<file path="config.mk">
export PLATFORM = ihp-sg13g2
export DESIGN_NAME = smem_pair_write_scheduler
export DESIGN_NICKNAME = d
export VERILOG_FILES = /design/src/rtl/smem_pair_write_scheduler_pkg.sv /design/src/rtl/smem_pair_write_scheduler_rr_arbiter.sv /design/src/rtl/smem_pair_write_scheduler.sv
export SDC_FILE = /design/constraint.sdc
export NUM_CORES = 1
export LEC_CHECK = 0
export BUFFER_PORTS_ARGS = -buffer_cell sg13g2_buf_1
export CAP_MARGIN = 20
export CORE_MARGIN = 24
export CORE_UTILIZATION = 50
export CTS_CLUSTER_SIZE = 6
export DETAILED_ROUTE_END_ITERATION = 12
export PLACE_DENSITY_LB_ADDON = 0.3
export SYNTH_ARGS = -nofsm -noshare
export SYNTH_HDL_FRONTEND = slang
export SYNTH_SLANG_ARGS = --single-unit
</file>
<file path="constraint.sdc">
create_clock -name Clk -period 1.8 [get_ports Clk]
set_input_delay 0.18 -clock Clk [delete_from_list [all_inputs] [get_ports Clk]]
set_output_delay 0.18 -clock Clk [all_outputs]
set_load 0.01 [all_outputs]
</file>
<file path="src/rtl/smem_pair_write_scheduler_pkg.sv">
// Shared encodings and defaults for the SMEM paired-write scheduler.
// FSM states track how many result words the scheduler currently holds.
package smem_pair_write_scheduler_pkg;

  typedef enum logic [1:0] {
    IDLE = 2'd0,
    HALF = 2'd1,
    PAIR = 2'd2
  } sched_state_e;

  localparam logic [64:0] DEFAULT_PAD_WORD = 65'h0;

endpackage

</file>
<file path="src/rtl/smem_pair_write_scheduler_rr_arbiter.sv">
// Round-robin arbiter: one-hot grant, search starts one past the last winner.
// Produces no grant when disabled or when no lane requests.
module rr_arbiter #(
  parameter int NUM_REQ = 4,
  parameter int LGW     = (NUM_REQ > 1) ? $clog2(NUM_REQ) : 1
) (
  input  logic [NUM_REQ-1:0] req_i,
  input  logic               en_i,
  input  logic [LGW-1:0]     last_grant_i,
  output logic [NUM_REQ-1:0] grant_o
);

  int           idx_int;
  logic [LGW-1:0] idx;
  logic         found;

  always_comb begin
    grant_o = '0;
    found   = 1'b0;
    idx_int = 0;
    idx     = '0;
    for (int off = 1; off <= NUM_REQ; off++) begin
      idx_int = int'(last_grant_i) + off;
      if (idx_int >= NUM_REQ) idx_int = idx_int - NUM_REQ;
      idx = LGW'(idx_int);
      if (en_i && !found && req_i[idx]) begin
        grant_o[idx] = 1'b1;
        found        = 1'b1;
      end
    end
  end

endmodule

</file>
<file path="src/rtl/smem_pair_write_scheduler.sv">
// Merges lane result words into pairs for the 2-write/1-read FIFO port,
// padding a stranded word on flush or idle timeout and holding pairs while full.
module smem_pair_write_scheduler
  import smem_pair_write_scheduler_pkg::*;
#(
  parameter int                    DATA_WIDTH    = 65,
  parameter int                    NUM_REQ       = 4,
  parameter int                    FLUSH_TIMEOUT = 16,
  parameter logic [DATA_WIDTH-1:0] PAD_WORD      = DATA_WIDTH'(DEFAULT_PAD_WORD)
) (
  input  logic                          Clk,
  input  logic                          Clear_in,
  input  logic [NUM_REQ-1:0]            req_valid_in,
  input  logic [NUM_REQ*DATA_WIDTH-1:0] req_data_in,
  output logic [NUM_REQ-1:0]            req_ready_out,
  input  logic                          flush_in,
  output logic [DATA_WIDTH-1:0]         fifo_data_1_out,
  output logic [DATA_WIDTH-1:0]         fifo_data_2_out,
  output logic                          fifo_wr_en_out,
  input  logic                          fifo_full_in,
  output logic                          pending_out,
  output logic [15:0]                   pad_count_out
);

  localparam int             LGW        = (NUM_REQ > 1) ? $clog2(NUM_REQ) : 1;
  localparam logic [7:0]     TIMEOUT_M1 = 8'(FLUSH_TIMEOUT - 1);

  sched_state_e            state_q, state_d;
  logic [DATA_WIDTH-1:0]   slot_q, slot_d;
  logic [DATA_WIDTH-1:0]   data1_q, data1_d;
  logic [DATA_WIDTH-1:0]   data2_q, data2_d;
  logic [7:0]              idle_cnt_q, idle_cnt_d;
  logic [15:0]             pad_cnt_q, pad_cnt_d;
  logic [LGW-1:0]          last_grant_q, last_grant_d;

  logic                    wr_en;
  logic                    write_done;
  logic                    grant_en;
  logic [NUM_REQ-1:0]      grant;
  logic                    any_grant;
  logic [LGW-1:0]          grant_idx;
  logic [DATA_WIDTH-1:0]   grant_word;

  // Write request is the PAIR state itself, masked so nothing reaches the FIFO in a reset cycle.
  assign wr_en      = (state_q == PAIR) && !Clear_in;
  assign write_done = wr_en && !fifo_full_in;
  assign grant_en   = !Clear_in && ((state_q == IDLE) || (state_q == HALF) || write_done);

  rr_arbiter #(
    .NUM_REQ (NUM_REQ),
    .LGW     (LGW)
  ) u_arb (
    .req_i        (req_valid_in),
    .en_i         (grant_en),
    .last_grant_i (last_grant_q),
    .grant_o      (grant)
  );

  always_comb begin
    any_grant  = |grant;
    grant_idx  = '0;
    grant_word = '0;
    for (int i = 0; i < NUM_REQ; i++) begin
      if (grant[i]) begin
        grant_idx  = LGW'(i);
        grant_word = req_data_in[i*DATA_WIDTH +: DATA_WIDTH];
      end
    end
  end

  always_comb begin
    state_d      = state_q;
    slot_d       = slot_q;
    data1_d      = data1_q;
    data2_d      = data2_q;
    idle_cnt_d   = idle_cnt_q;
    pad_cnt_d    = pad_cnt_q;
    last_grant_d = any_grant ? grant_idx : last_grant_q;
    case (state_q)
      IDLE: begin
        if (any_grant) begin
          state_d    = HALF;
          slot_d     = grant_word;
          idle_cnt_d = '0;
        end
      end
      HALF: begin
        // A real word always beats padding when both are possible.
        if (any_grant) begin
          state_d = PAIR;
          data1_d = slot_q;
          data2_d = grant_word;
        end else if (flush_in || (idle_cnt_q == TIMEOUT_M1)) begin
          state_d = PAIR;
          data1_d = slot_q;
          data2_d = PAD_WORD;
          if (pad_cnt_q != 16'hFFFF) pad_cnt_d = pad_cnt_q + 16'd1;
        end else begin
          idle_cnt_d = idle_cnt_q + 8'd1;
        end
      end
      PAIR: begin
        if (write_done) begin
          if (any_grant) begin
            state_d    = HALF;
            slot_d     = grant_word;
            idle_cnt_d = '0;
          end else begin
            state_d = IDLE;
          end
        end
      end
      default: state_d = IDLE;
    endcase
  end

  always_ff @(posedge Clk) begin
    if (Clear_in) begin
      state_q      <= IDLE;
      slot_q       <= '0;
      data1_q      <= '0;
      data2_q      <= '0;
      idle_cnt_q   <= '0;
      pad_cnt_q    <= '0;
      last_grant_q <= LGW'(NUM_REQ - 1);
    end else begin
      state_q      <= state_d;
      slot_q       <= slot_d;
      data1_q      <= data1_d;
      data2_q      <= data2_d;
      idle_cnt_q   <= idle_cnt_d;
      pad_cnt_q    <= pad_cnt_d;
      last_grant_q <= last_grant_d;
    end
  end

  assign req_ready_out   = grant;
  assign fifo_data_1_out = data1_q;
  assign fifo_data_2_out = data2_q;
  assign fifo_wr_en_out  = wr_en;
  assign pending_out     = (state_q != IDLE);
  assign pad_count_out   = pad_cnt_q;

endmodule

</file>
# After elaboration in Yosys (flattened, before gate mapping)
# Cells that the tools add are included.
op_classes:
  add_sub_neg: 10
  magnitude_cmp: 12
  eq_ne: 9
  mux: 52
  bitwise_logic: 4
  reduce_logical: 33
op_table:
  columns: ["operator", "n"]
  rows:
  - ["$mux 65", 10]
  - ["$pmux 65 s2", 1]
  - ["$mux 8", 4]
  - ["$pmux 8 s3", 1]
  - ["$mux 2", 10]
  - ["$add 16x1->16 const B", 1]
  - ["$mux 4", 4]
  - ["$ne 16x16->1 const B", 1]
  - ["$logic_and 1x1->1", 14]
  - ["$mux 1", 13]
  - ["$lt 2x3->1 const B", 4]
  - ["$or 4x4->4", 3]
  - ["$ge 3x3->1 const B", 3]
  - ["$add 8x1->8 const B", 1]
  - ["$bmux 1 s2", 4]
  - ["$demux 1 s2", 4]
  - ["$eq 8x4->1 const B", 1]
  - ["$ge 2x1->1 const B", 4]
  - ["$ne 2x2->1 const B", 4]
  - ["$reduce_and 4->1", 2]
  - ["$sub 2x1->2 const B", 4]
  - ["$add 2x2->3 const B", 2]
  - ["$pmux 2 s3", 1]
  - ["$reduce_bool 2->1", 3]
  - ["14 further kinds", 21]
totals:
  reg_bits: 223
  input_bits: 268
  out_inout_bits: 152
  word_cells: 127

# Depth between registers and ports, before layout
# Gate-level depths: netlist (run 1).
depth:
  depth_word: 26
  depth_mapped: 11
  depth_no_buf: 6

# Modules after synthesis
# Synthesis (run 1) repeated with hierarchy kept, for this count alone.
unflattened:
  cells_unflattened: 1440
  hier_area_um2: 22113.9
by_module_without_submodules:
  columns: ["mod", "instances", "cells_per_inst", "area_each_um2", "seq_area_each_um2"]
  rows:
  - ["smem_pair_write_scheduler", 1, 1417, 21905.3, 10924.5]
  - ["rr_arbiter", 1, 23, 208.7, 0.0]

# Least setup slack after synthesis (run 1)
# Ideal clock, no wire load.
synth_path:
  kind: "register to register"
  startpoint: "register last_grant_q[0]"
  endpoint: "register data2_q[0] (netlist: fifo_data_2_out[0])"
  setup_time_ns: 0.124
  arrival_time_ns: 1.265
  required_time_ns: 1.676
  setup_slack_ns: 0.411
  path_stages_with_launch: 11
  n_path_buf: 4
  synth_period_minus_slack_ns: 1.389
  cell_sequence: "dfrbpq_1 -> buf_8 -> nand2b_2 -> nand4_1 -> a221oi_1 -> buf_8 -> buf_16 -> buf_16 -> a22oi_1 -> a21o_1 -> a21oi_1"
synth_between:
  elab_chain_len: 24
  word_cells_on_any_way: 72
  cone_classes: "8 x add/sub; 12 x order compare; 32 x mux; 3 x bitwise; 17 x reduce/logical"
synth_rtl:
  columns: ["element", "line", "source"]
  rows:
  - ["start, declared", "smem_pair_write_scheduler.sv:34", "logic [LGW-1:0] last_grant_q, last_grant_d;"]
  - ["start signal, assigned", "smem_pair_write_scheduler.sv:125", "last_grant_q <= LGW'(NUM_REQ - 1);"]
  - ["start signal, assigned", "smem_pair_write_scheduler.sv:133", "last_grant_q <= last_grant_d;"]
  - ["branches (longest 18 deep; another with $add 2x1->3)", null, null]
  - ["$mux 4 (*)", "smem_pair_write_scheduler_rr_arbiter.sv:26", "if (en_i && !found && req_i[idx]) begin"]
  - ["$mux 65 (4 in a row)", "smem_pair_write_scheduler.sv:64", "if (grant[i]) begin"]
  - ["$mux 65", "smem_pair_write_scheduler.sv:89", "if (any_grant) begin"]
  - ["end signal, assigned", "smem_pair_write_scheduler.sv:130", "data2_q <= data2_d;"]
  - ["end, declared", "smem_pair_write_scheduler.sv:31", "logic [DATA_WIDTH-1:0] data2_q, data2_d;"]
# Mark *: on every way between the ends. The select of a mux whose other input is x is not followed.
# A chain may end at the register's enable or synchronous reset.

# Worst setup path after layout (run 1)
layout_path:
  startpoint: "register last_grant_q[0]"
  endpoint: "register slot_q[25]"
layout_between:
  elab_chain_len: 26
  word_cells_on_any_way: 72
  cone_classes: "8 x add/sub; 12 x order compare; 34 x mux; 3 x bitwise; 15 x reduce/logical"
layout_rtl:
  columns: ["element", "line", "source"]
  rows:
  - ["branches (longest 18 deep; another with $add 2x1->3)", null, null]
  - ["$mux 4 (*)", "smem_pair_write_scheduler_rr_arbiter.sv:26", null]
  - ["$mux 65 (4 in a row)", "smem_pair_write_scheduler.sv:64", null]
  - ["$mux 65 (*)", "smem_pair_write_scheduler.sv:81, smem_pair_write_scheduler.sv:104", null]
  - ["$mux 65", "smem_pair_write_scheduler.sv:103", "if (write_done) begin"]
  - ["$pmux 65 s2 (*)", "smem_pair_write_scheduler.sv:79", "case (state_q)"]
  - ["end signal, assigned", "smem_pair_write_scheduler.sv:128", "slot_q <= slot_d;"]
  - ["end, declared", "smem_pair_write_scheduler.sv:29", "logic [DATA_WIDTH-1:0] slot_q, slot_d;"]
# Marks and branches as above.

==> qor.yml, run 1 <==
route:
  wl_um: 70300
  drc: 0
  wl_per_cell_um: 28.6
  vias: 14524
  postRouteAntennaNets: 0
  drt_iter0_markers: 1201
  routed_via_density: 5.91
  drt_first_pass_iters: 5
sta:
  drv_fanout: 0
  clock.fmax_mhz: 586
  setup_viol: 0
  finalClockSkew_ns: 0.0157
  hold_viol: 0
  finalCritPeriodShare: 0.948
  maxSlewHeadroom: 0.859
  final_max_slew_viol_count: 0
  tightestPinTransition_ns: 0.352
  fin_crit_ns: 1.71
synthesis:
  synth.avg_cell_area_um2: 14.6
  synth_cells: 1673
  synth_top_area_share: 0.448
  synth_area_leaders: "dfrbpq_1, o21ai_1, a21oi_1, nor3_1, and2_1"
  synth_ff_type: "dfrbpq_1"
  synthDistinctLibCells: 36
  synth_top_area_cell: "dfrbpq_1"
  synth.most_common_cell: "dfrbpq_1"
  ys_top_cells_by_count: "dfrbpq_1, o21ai_1, a21oi_1"
  netlist_area_um2: 24400
  synth-seq-cells: 223
  yosysWarnings: 1
  ys_seq_area_frac: 0.448
clocking:
  cts_tree: "done"
  clk_latency_ns: 0.31
  clk_pin_slew_ns: 0.02
  clock_tree.buffer_depth: 3
  cts_inserted_buffers: 47
  clkSinkCount: 223
  cts_hold_repair.buffers: 0
  htreeDepth: 3
  clock_tree.root_cell: "buf_8"
critical_path:
  r2r-start: "last_grant_q[0]"
  crit_type: "flip-flop to flip-flop"
  cp_slowest_stage_delay_ns: 0.19
  critPathMaxFanout: 8
  cp_slowest_cell: "o21ai_1"
  critPathLaunchType: "flip-flop"
  cp_num_cells: 10
  path_common_cell: "buf_1"
  cp_data_required_time_ns: 1.97
  cp_top_family: "buffers and inverters"
  worst_setup_path_end_kind: "flip-flop"
  rrSetupSlack_ns: 0.09
  reg2reg_to: "slot_q[25]"
  path_buf_inv: 4
  arrival_ns: 1.87
  crit_chain: "buf_1 > nand2b_1 > a221oi_1 > buf_2 > buf_1 > buf_1 > nor3_1 > o21ai_1 > and2_1 > a21oi_1"
  r2r_cells: 10
layout:
  final_nets: 2725
  antennaDiodeCount: 0
  post-route-util: 0.665
  syn2layout_area_growth_pct: 29.7
  layout-drive-gt1-share: 0.0508
  finalInstanceArea_um2: 31600
run_status:
  status: "finished clean"
worst_hold_path:
  hold_depth: 3
  hp-class: "input pin to flip-flop"
  whs_endpoint: "state_q[1]"
  min_from: "fifo_full_in"
placed_design:
  dpl-instance-area_um2: 29600
  dpl.hpwl_um: 58700
  portBuffers: 419
  gp_congestion: 0.637
die:
  start_util: 0.513
  chipWidth_um: 269
  tapCellCount: 0
  fp.dieH_um: 269
  num_rows: 57
  io_pins: 420
  coreArea_um2: 47600
  die-area_um2: 72300
global_routing:
  antenna_found_initial: 0
  gr-usage-all-layers: 0.124
  grt-ovfl-total: 0
  grt_pass1_wl_um: 105000
  grt_pass1_vias: 14271
  grt_max_degree: 9
run:
  cap_violations: 0
power:
  powerDensity_nw_per_um2: 449
  power_leakage_nw: 1170
  peakVddDrop_mv: 20.9
## cell families (layout without fill, tap and decap cells)
kind of cell	Yosys count	count (layout)	share of synthesized area
other	1	223	0.000298
XOR/XNOR	13	13	0.00774
flip-flops	223	223	0.448
AND/OR/NAND/NOR	507	507	0.180
AO/OA/AOI/OAI	623	623	0.262
multiplexers	1	1	0.000744
buffers and inverters	305	869	0.102
## where the power goes
| part | total, mW | switching, mW | internal [mW] |
|---|---|---|---|
| combinational | 1.75 | 1.08 | 0.674 |
| sequential | 7.21 | 0.117 | 7.09 |
| clock | 5.24 | 1.65 | 3.58 |
| total | 14.2 | 2.85 | 11.4 |
## sequential cells by signal, indices dropped and copies added (netlist names)
name and count:
fifo_data_1_out 65, fifo_data_2_out 65, slot_q 65, pad_count_out 16, idle_cnt_q 8, last_grant_q 2
state_q 2
## through the flow
step	instances	setup TNS [ns]	power [mW]	setup slack [ns]	hold slack, ns
after floorplan	1895	0	8.27	0.411	0.270
after global placement	2403	-0.00472	8.91	-0.00314	0.283
after detailed placement	2406	-0.155	8.97	-0.0366	0.289
after CTS	2457	0	14.2	0.0106	0.0826
after global routing	2459	-0.0235	14.6	-0.0178	0.0830
final	2459	0	14.2	0.0932	0.108
## final cells by class
type,count,area [um2]
inverters,139,762
repair buffers,679,5310
multi-input cells,1144,11000
flip-flops and latches,223,10900
tie cells,223,1620
clock buffers,49,2030
clock inverters,2,16.3
fillers,2427,15900
## metal layers
metal / vias to the layer above / track usage / wire length (um)
Metal5: - / 0 / 72
Metal4: 4 / 0.00611 / 3980
Metal1: 7359 / - / -
Metal2: 6578 / 0.304 / 34500
Metal3: 583 / 0.199 / 31700
## what timing repair did
action | 4_1_cts | 5_1_grt
resized for setup | 0 | 8
setup buffers | 0 | 2
setup endpoints to repair | 0 | 119
## cells in the final DEF, fill, tap and decap left out, types with 5 or more instances in the layout
cell,count
a221oi_1,69
and4_1,5
nand3_1,12
a21o_1,65
inv_1,139
buf_16,40
buf_8,24
a22oi_1,66
nand4_1,9
nor3_1,139
tiehi,223
o21ai_1,213
and2_1,136
nor2_1,37
buf_2,45
dfrbpq_1,223
buf_4,7
xor2_1,11
nand2_1,146
buf_1,612
a21oi_1,209
## how the worst max path moves through the flow
| stage | startpoint | endpoint | slack (ns) |
|---|---|---|---|
| 2_1_floorplan | last_grant_q[0] | fifo_data_2_out[0] | 0.41 |
| 3_3_place_gp | req_valid_in[3] | fifo_data_2_out[60] | -0.003 |
| 3_5_place_dp | req_valid_in[3] | slot_q[60] | -0.04 |
| 4_1_cts | last_grant_q[0] | req_ready_out[3] | 0.01 |
| 5_1_grt | last_grant_q[0] | req_ready_out[3] | -0.02 |
| 6_report | last_grant_q[0] | slot_q[25] | 0.09 |
## worst reg2reg max path, stage by stage, from the launching register on
cell      delay (ns)
dfrbpq_1        0.17
buf_1           0.14
nand2b_1        0.15
a221oi_1        0.18
buf_2           0.15
buf_1           0.13
buf_1           0.18
nor3_1          0.07
o21ai_1         0.19
and2_1          0.15
a21oi_1         0.07
No activity file was read; power rests on OpenSTA's default activity.
==> run 2, diff against run 1 <==
Settings changed: CORE_UTILIZATION 50 to 30.
==> qor.yml, run 2 (synthesis gave the netlist of run 1 again) <==
run_status:
  status: "finished clean"
layout:
  multiInputGateArea_um2: 11000  # about the same
  final_nets: 2741  # +0.59%
  syn2layout_area_growth_pct: 31.8
  antennaDiodeCount: 0  # unchanged
  layout-drive-gt1-share: 0.0549  # +0.00412
  fillers: 5116  # +110%
  ff_latch_area_um2: 10900  # about the same
  fin_cells: 2475  # +0.65%
  final_cell_mix: "buf_1, tiehi, dfrbpq_1"
  final_common_cell: "buf_1"
  finalInstanceArea_um2: 32200  # +1.7%
global_routing:
  grt-ovfl-total: 0  # unchanged
  grt_pass1_wl_um: 112000  # +6.7%
  grt_pass1_vias: 14544  # +1.9%
  gr-usage-all-layers: 0.0886  # -0.0358
  antenna_found_initial: 0  # unchanged
  grt_max_degree: 9  # unchanged
sta:
  clock.fmax_mhz: 604  # +3.1%
  fin_ws_ns: 0.144  # +0.0510 ns
  maxSlewHeadroom: 0.885  # +0.0258
  finalClockSkew_ns: 0.0105  # -0.00527 ns
  tightestPinTransition_ns: 0.288  # -0.0648 ns
  tns_ns: 0  # unchanged
  hold_viol: 0  # unchanged
  final_max_slew_viol_count: 0  # unchanged
  setup_viol: 0  # unchanged
  finalCritPeriodShare: 0.920  # -0.0283
  drv_fanout: 0  # unchanged
  fin_crit_ns: 1.66  # -0.0510 ns
route:
  postRouteAntennaNets: 0  # unchanged
  wl_per_cell_um: 31.1  # +8.6%
  drt_iter0_markers: 896  # -25%
  routed_via_density: 5.81  # -1.7%
  wl_um: 76900  # +9.3%
  drc: 0  # unchanged
  vias: 14372  # -1.0%
  drt_first_pass_iters: 5  # unchanged
placed_design:
  portBuffers: 419  # unchanged
  dp.cells: 2419  # +0.54%
  place_ws_ns: -0.117  # -0.0801 ns
  gp_congestion: 0.620  # -2.6%
  dpl.hpwl_um: 64800  # +10%
  dpl-instance-area_um2: 29800  # +0.91%
clocking:
  cts_tree: "done"
  clk_latency_ns: 0.27  # -0.04 ns
  cts_hold_repair.buffers: 0  # unchanged
  cts_inserted_buffers: 47  # unchanged
  clock_tree.root_cell: "buf_16"
  clk_pin_slew_ns: 0.02  # about the same
  clock_tree.buffer_depth: 3  # unchanged
  htreeDepth: 3  # unchanged
  clkSinkCount: 223  # unchanged
run:
  cap_violations: 0  # unchanged
power:
  peakVddDrop_mv: 13.5  # -35%
  powerDensity_nw_per_um2: 459  # +2.2%
  power_leakage_nw: 3120  # +170%
  power_mw: 14.8  # +3.9%
worst_hold_path:
  hp-class: "input pin to flip-flop"
die:
  fp.dieH_um: 333  # +24%
  coreArea_um2: 79800  # +68%
  chipWidth_um: 333  # +24%
  io_pins: 420  # unchanged
  tapCellCount: 0  # unchanged
  num_rows: 74  # +30%
  start_util: 0.306  # -0.207
  die-area_um2: 111000  # +54%
critical_path:
  arrival_ns: 1.79  # -0.08 ns
  critPathMaxFanout: 8  # unchanged
  critPathLaunchType: "flip-flop"
  worst_setup_path_end_kind: "flip-flop"
  crit_type: "flip-flop to flip-flop"
  cp_data_required_time_ns: 1.94  # -0.03 ns
[run 2: cell type report]
type / count / area share
multi-input cells: 1144 / 0.342
flip-flops and latches: 223 / 0.340
repair buffers: 695 / 0.175
clock buffers: 49 / 0.0691
tie cells: 223 / 0.0503
inverters: 139 / 0.0235
clock inverters: 2 / 0.000508
[run 2: power breakdown]
part	switching (mW)	internal [mW]
Sequential	0.115	7.10
Clock	1.76	3.96
Combinational	1.11	0.708
Total	2.99	11.8
[run 2: stage by stage]
stage / util / hold WS, ns
2_1_floorplan: - / 0.270
3_3_place_gp: 0.374 / 0.281
3_5_place_dp: 0.374 / 0.288
4_1_cts: 0.402 / 0.0879
5_1_grt: 0.403 / 0.127
6_report: 0.403 / 0.133
[run 2: repair_timing]
| action | 4_1_cts | 5_1_grt |
|---|---|---|
| setup buffers | 0 | 5 |
| endpoints found under the setup margin | 8 | 101 |
| gates resized for setup | 1 | 9 |
| pin swaps | 0 | 6 |
[run 2: final timing paths]
| check | startpoint | endpoint | slack (ns) | cells after the start |
|---|---|---|---|---|
| worst min-delay path | fifo_full_in | state_q[1] | 0.13 | 3 |
| worst max register to register | last_grant_q[1] | fifo_data_2_out[44] | 0.14 | 9 |
| worst min register to register | slot_q[61] | fifo_data_1_out[61] | 0.29 | 2 |
| worst max-delay path | last_grant_q[1] | fifo_data_2_out[44] | 0.14 | 9 |
[run 2: worst max-delay path, stage by stage, from the launching register on]
cell and delay, ns:
dfrbpq_2 0.20, inv_1 0.07, buf_1 0.18, buf_1 0.23
buf_1 0.18, buf_1 0.18, buf_1 0.18, a221oi_1 0.07
a21o_1 0.16, a21oi_1 0.07
[run 2: layer usage]
| layer | vias up | routed length [um] | GRT usage |
|---|---|---|---|
| Metal1 | 7403 | - | - |
| Metal2 | 6549 | 38700 | 0.208 |
| Metal3 | 416 | 35300 | 0.147 |
| Metal4 | 4 | 2760 | 0.00457 |
| Metal5 | - | 126 | 0.000367 |
==> run 3, diff against run 2 <==
Settings changed: CORE_MARGIN 24 to 17.
==> qor.yml, run 3 (synthesis gave the netlist of run 1 again) <==
layout:
  layout-drive-gt1-share: 0.0589  # +0.00392
  fillers: 5069  # -0.92%
  fin_cells: 2480  # +0.20%
  final_cell_mix: "buf_1, dfrbpq_1, tiehi"
  final_common_cell: "buf_1"
  ff_latch_area_um2: 10900  # about the same
  multiInputGateArea_um2: 11000  # unchanged
  final_nets: 2746  # +0.18%
  syn2layout_area_growth_pct: 31.8  # about the same
  antennaDiodeCount: 0  # unchanged
route:
  vias: 14336  # -0.25%
  wl_per_cell_um: 30.4  # -2.2%
  drt_iter0_markers: 862  # -3.8%
  drc: 0  # unchanged
  routed_via_density: 5.78  # -0.45%
  drt_first_pass_iters: 5  # unchanged
  postRouteAntennaNets: 0  # unchanged
  wl_um: 75300  # -2.0%
clocking:
  clock_tree.root_cell: "buf_16"
  cts_hold_repair.buffers: 0  # unchanged
  htreeDepth: 3  # unchanged
  cts_tree: "done"
  cts_inserted_buffers: 47  # unchanged
  clk_latency_ns: 0.27  # about the same
  clk_pin_slew_ns: 0.02  # about the same
  clkSinkCount: 223  # unchanged
  clock_tree.buffer_depth: 3  # unchanged
sta:
  fin_crit_ns: 1.68  # +0.0292 ns
  finalCritPeriodShare: 0.936  # +0.0162
  tightestPinTransition_ns: 0.261  # -0.0265 ns
  hold_viol: 0  # unchanged
  clock.fmax_mhz: 593  # -1.7%
  finalClockSkew_ns: 0.00702  # -0.00346 ns
  setup_viol: 0  # unchanged
  final_max_slew_viol_count: 0  # unchanged
  drv_fanout: 0  # unchanged
  maxSlewHeadroom: 0.896  # +0.0106
die:
  coreArea_um2: 79600  # -0.17%
  io_pins: 420  # unchanged
  start_util: 0.306  # +0.000516
  die-area_um2: 102000  # -8.2%
  num_rows: 74  # unchanged
  tapCellCount: 0  # unchanged
  chipWidth_um: 319  # -4.2%
  fp.dieH_um: 319  # -4.2%
critical_path:
  cp_num_cells: 9  # unchanged
  r2r_cells: 9  # unchanged
  crit_type: "flip-flop to flip-flop"
  path_common_cell: "a221oi_1"
  crit_chain: "nand2b_2 > nand4_1 > a221oi_1 > buf_4 > buf_8 > buf_1 > a221oi_1 > a21o_1 > a21oi_1"
  rrSetupSlack_ns: 0.12  # -0.03 ns
  critPathLaunchType: "flip-flop"
  r2r-start: "last_grant_q[0]"
  cp_top_family: "compound AO/OA/AOI/OAI gates"
  reg2reg_to: "fifo_data_2_out[26]"
  cp_slowest_cell: "a221oi_1"
  arrival_ns: 1.82  # +0.03 ns
  path_buf_inv: 3  # -3
  critPathMaxFanout: 7  # -1
  cp_slowest_stage_delay_ns: 0.26  # +0.03 ns
  cp_data_required_time_ns: 1.93  # about the same
  worst_setup_path_end_kind: "flip-flop"
run_status:
  status: "finished clean"
placed_design:
  gp_congestion: 0.626  # +0.94%
  dpl.hpwl_um: 62500  # -3.5%
  dp.cells: 2417  # -0.083%
  portBuffers: 419  # unchanged
worst_hold_path:
  hold_depth: 3  # unchanged
  min_from: "fifo_full_in"
  hp-class: "input pin to flip-flop"
  whs_endpoint: "state_q[1]"
global_routing:
  grt_max_degree: 9  # unchanged
  grt_pass1_wl_um: 110000  # -1.2%
  antenna_found_initial: 0  # unchanged
  grt-ovfl-total: 0  # unchanged
  grt_pass1_vias: 14715  # +1.2%
  gr-usage-all-layers: 0.0946  # +0.00597
run:
  cap_violations: 0  # unchanged
power:
  swShare: 0.202  # about the same
  combPwrFrac: 0.122  # about the same
  p_seq_frac: 0.489  # about the same
  switchingPower_mw: 2.98  # about the same
  peakVddDrop_mv: 9.72  # -28%
  clkPwrFrac: 0.388  # about the same
  powerDensity_nw_per_um2: 459  # about the same
  power_mw: 14.7  # about the same
  p_int_mw: 11.8  # about the same
  power_leakage_nw: 3120  # -0.16%
run 3: cell types whose count changed in the layout (fill, tap and decap cells not counted):
cell | before | now
a21oi_2 | 2 | 1
dfrbpq_1 | 222 | 223
buf_8 | 26 | 23
buf_4 | 13 | 8
dfrbpq_2 | 1 | 0
buf_1 | 618 | 612
a21oi_1 | 208 | 209
nand2b_2 | 1 | 2
buf_2 | 38 | 57
nand2b_1 | 1 | 0
run 3: worst max path at each step:
stage | startpoint | endpoint | slack (ns)
3_3_place_gp | req_valid_in[2] | slot_q[29] | -0.03
6_report | last_grant_q[0] | fifo_data_2_out[26] | 0.12
5_1_grt | last_grant_q[1] | slot_q[18] | -0.003
2_1_floorplan | last_grant_q[0] | fifo_data_2_out[0] | 0.41
3_5_place_dp | req_valid_in[3] | fifo_data_2_out[63] | -0.12
4_1_cts | last_grant_q[1] | fifo_data_2_out[59] | 0.01
run 3: cell type report:
type                    count  share of cell area
flip-flops and latches    223               0.340
tie cells                 223              0.0503
repair buffers            700               0.175
clock buffers              49              0.0691
inverters                 139              0.0235
multi-input cells        1144               0.342
clock inverters             2            0.000508
run 3: what timing repair did:
action | 4_1_cts | 5_1_grt
setup buffers | 2 | 11
pin swaps | 1 | 11
resized for setup | 1 | 20
endpoints found under the setup margin | 14 | 127
run 3: routing by layer:
| layer | vias up | global-route usage | wire length (um) |
|---|---|---|---|
| Metal2 | 6557 | 0.224 | 37800 |
| Metal1 | 7419 | - | - |
| Metal3 | 356 | 0.157 | 34800 |
| Metal5 | - | 0 | 43 |
| Metal4 | 4 | 0.00422 | 2680 |
run 3: power by group through the flow:
stage                     sequential [mW]  clock, mW  combinational (mW)
after floorplan                      7.25          0                1.03
after global placement               7.26          0                1.74
after detailed placement             7.27          0                1.77
after CTS                            7.22       5.80                1.78
after global routing                 7.24       6.02                2.02
final                                7.22       5.72                1.81
run 3: worst min-delay path, stage by stage:
cell      delay (ns)
buf_1           0.08
nand3b_1        0.05
a21oi_1         0.06
run 3: metrics by stage:
step / worst slack, ns / cell area (um2) / hold WS (ns) / TNS (ns) / util
floorplan: 0.411 / 26000 / 0.270 / 0 / -
global placement: -0.0282 / 29700 / 0.285 / -0.261 / 0.373
detailed placement: -0.122 / 29700 / 0.285 / -2.89 / 0.374
CTS: 0.0121 / 32000 / 0.0891 / 0 / 0.402
global route: -0.00330 / 32100 / 0.112 / -0.00451 / 0.404
finish: 0.115 / 32100 / 0.135 / 0 / 0.404
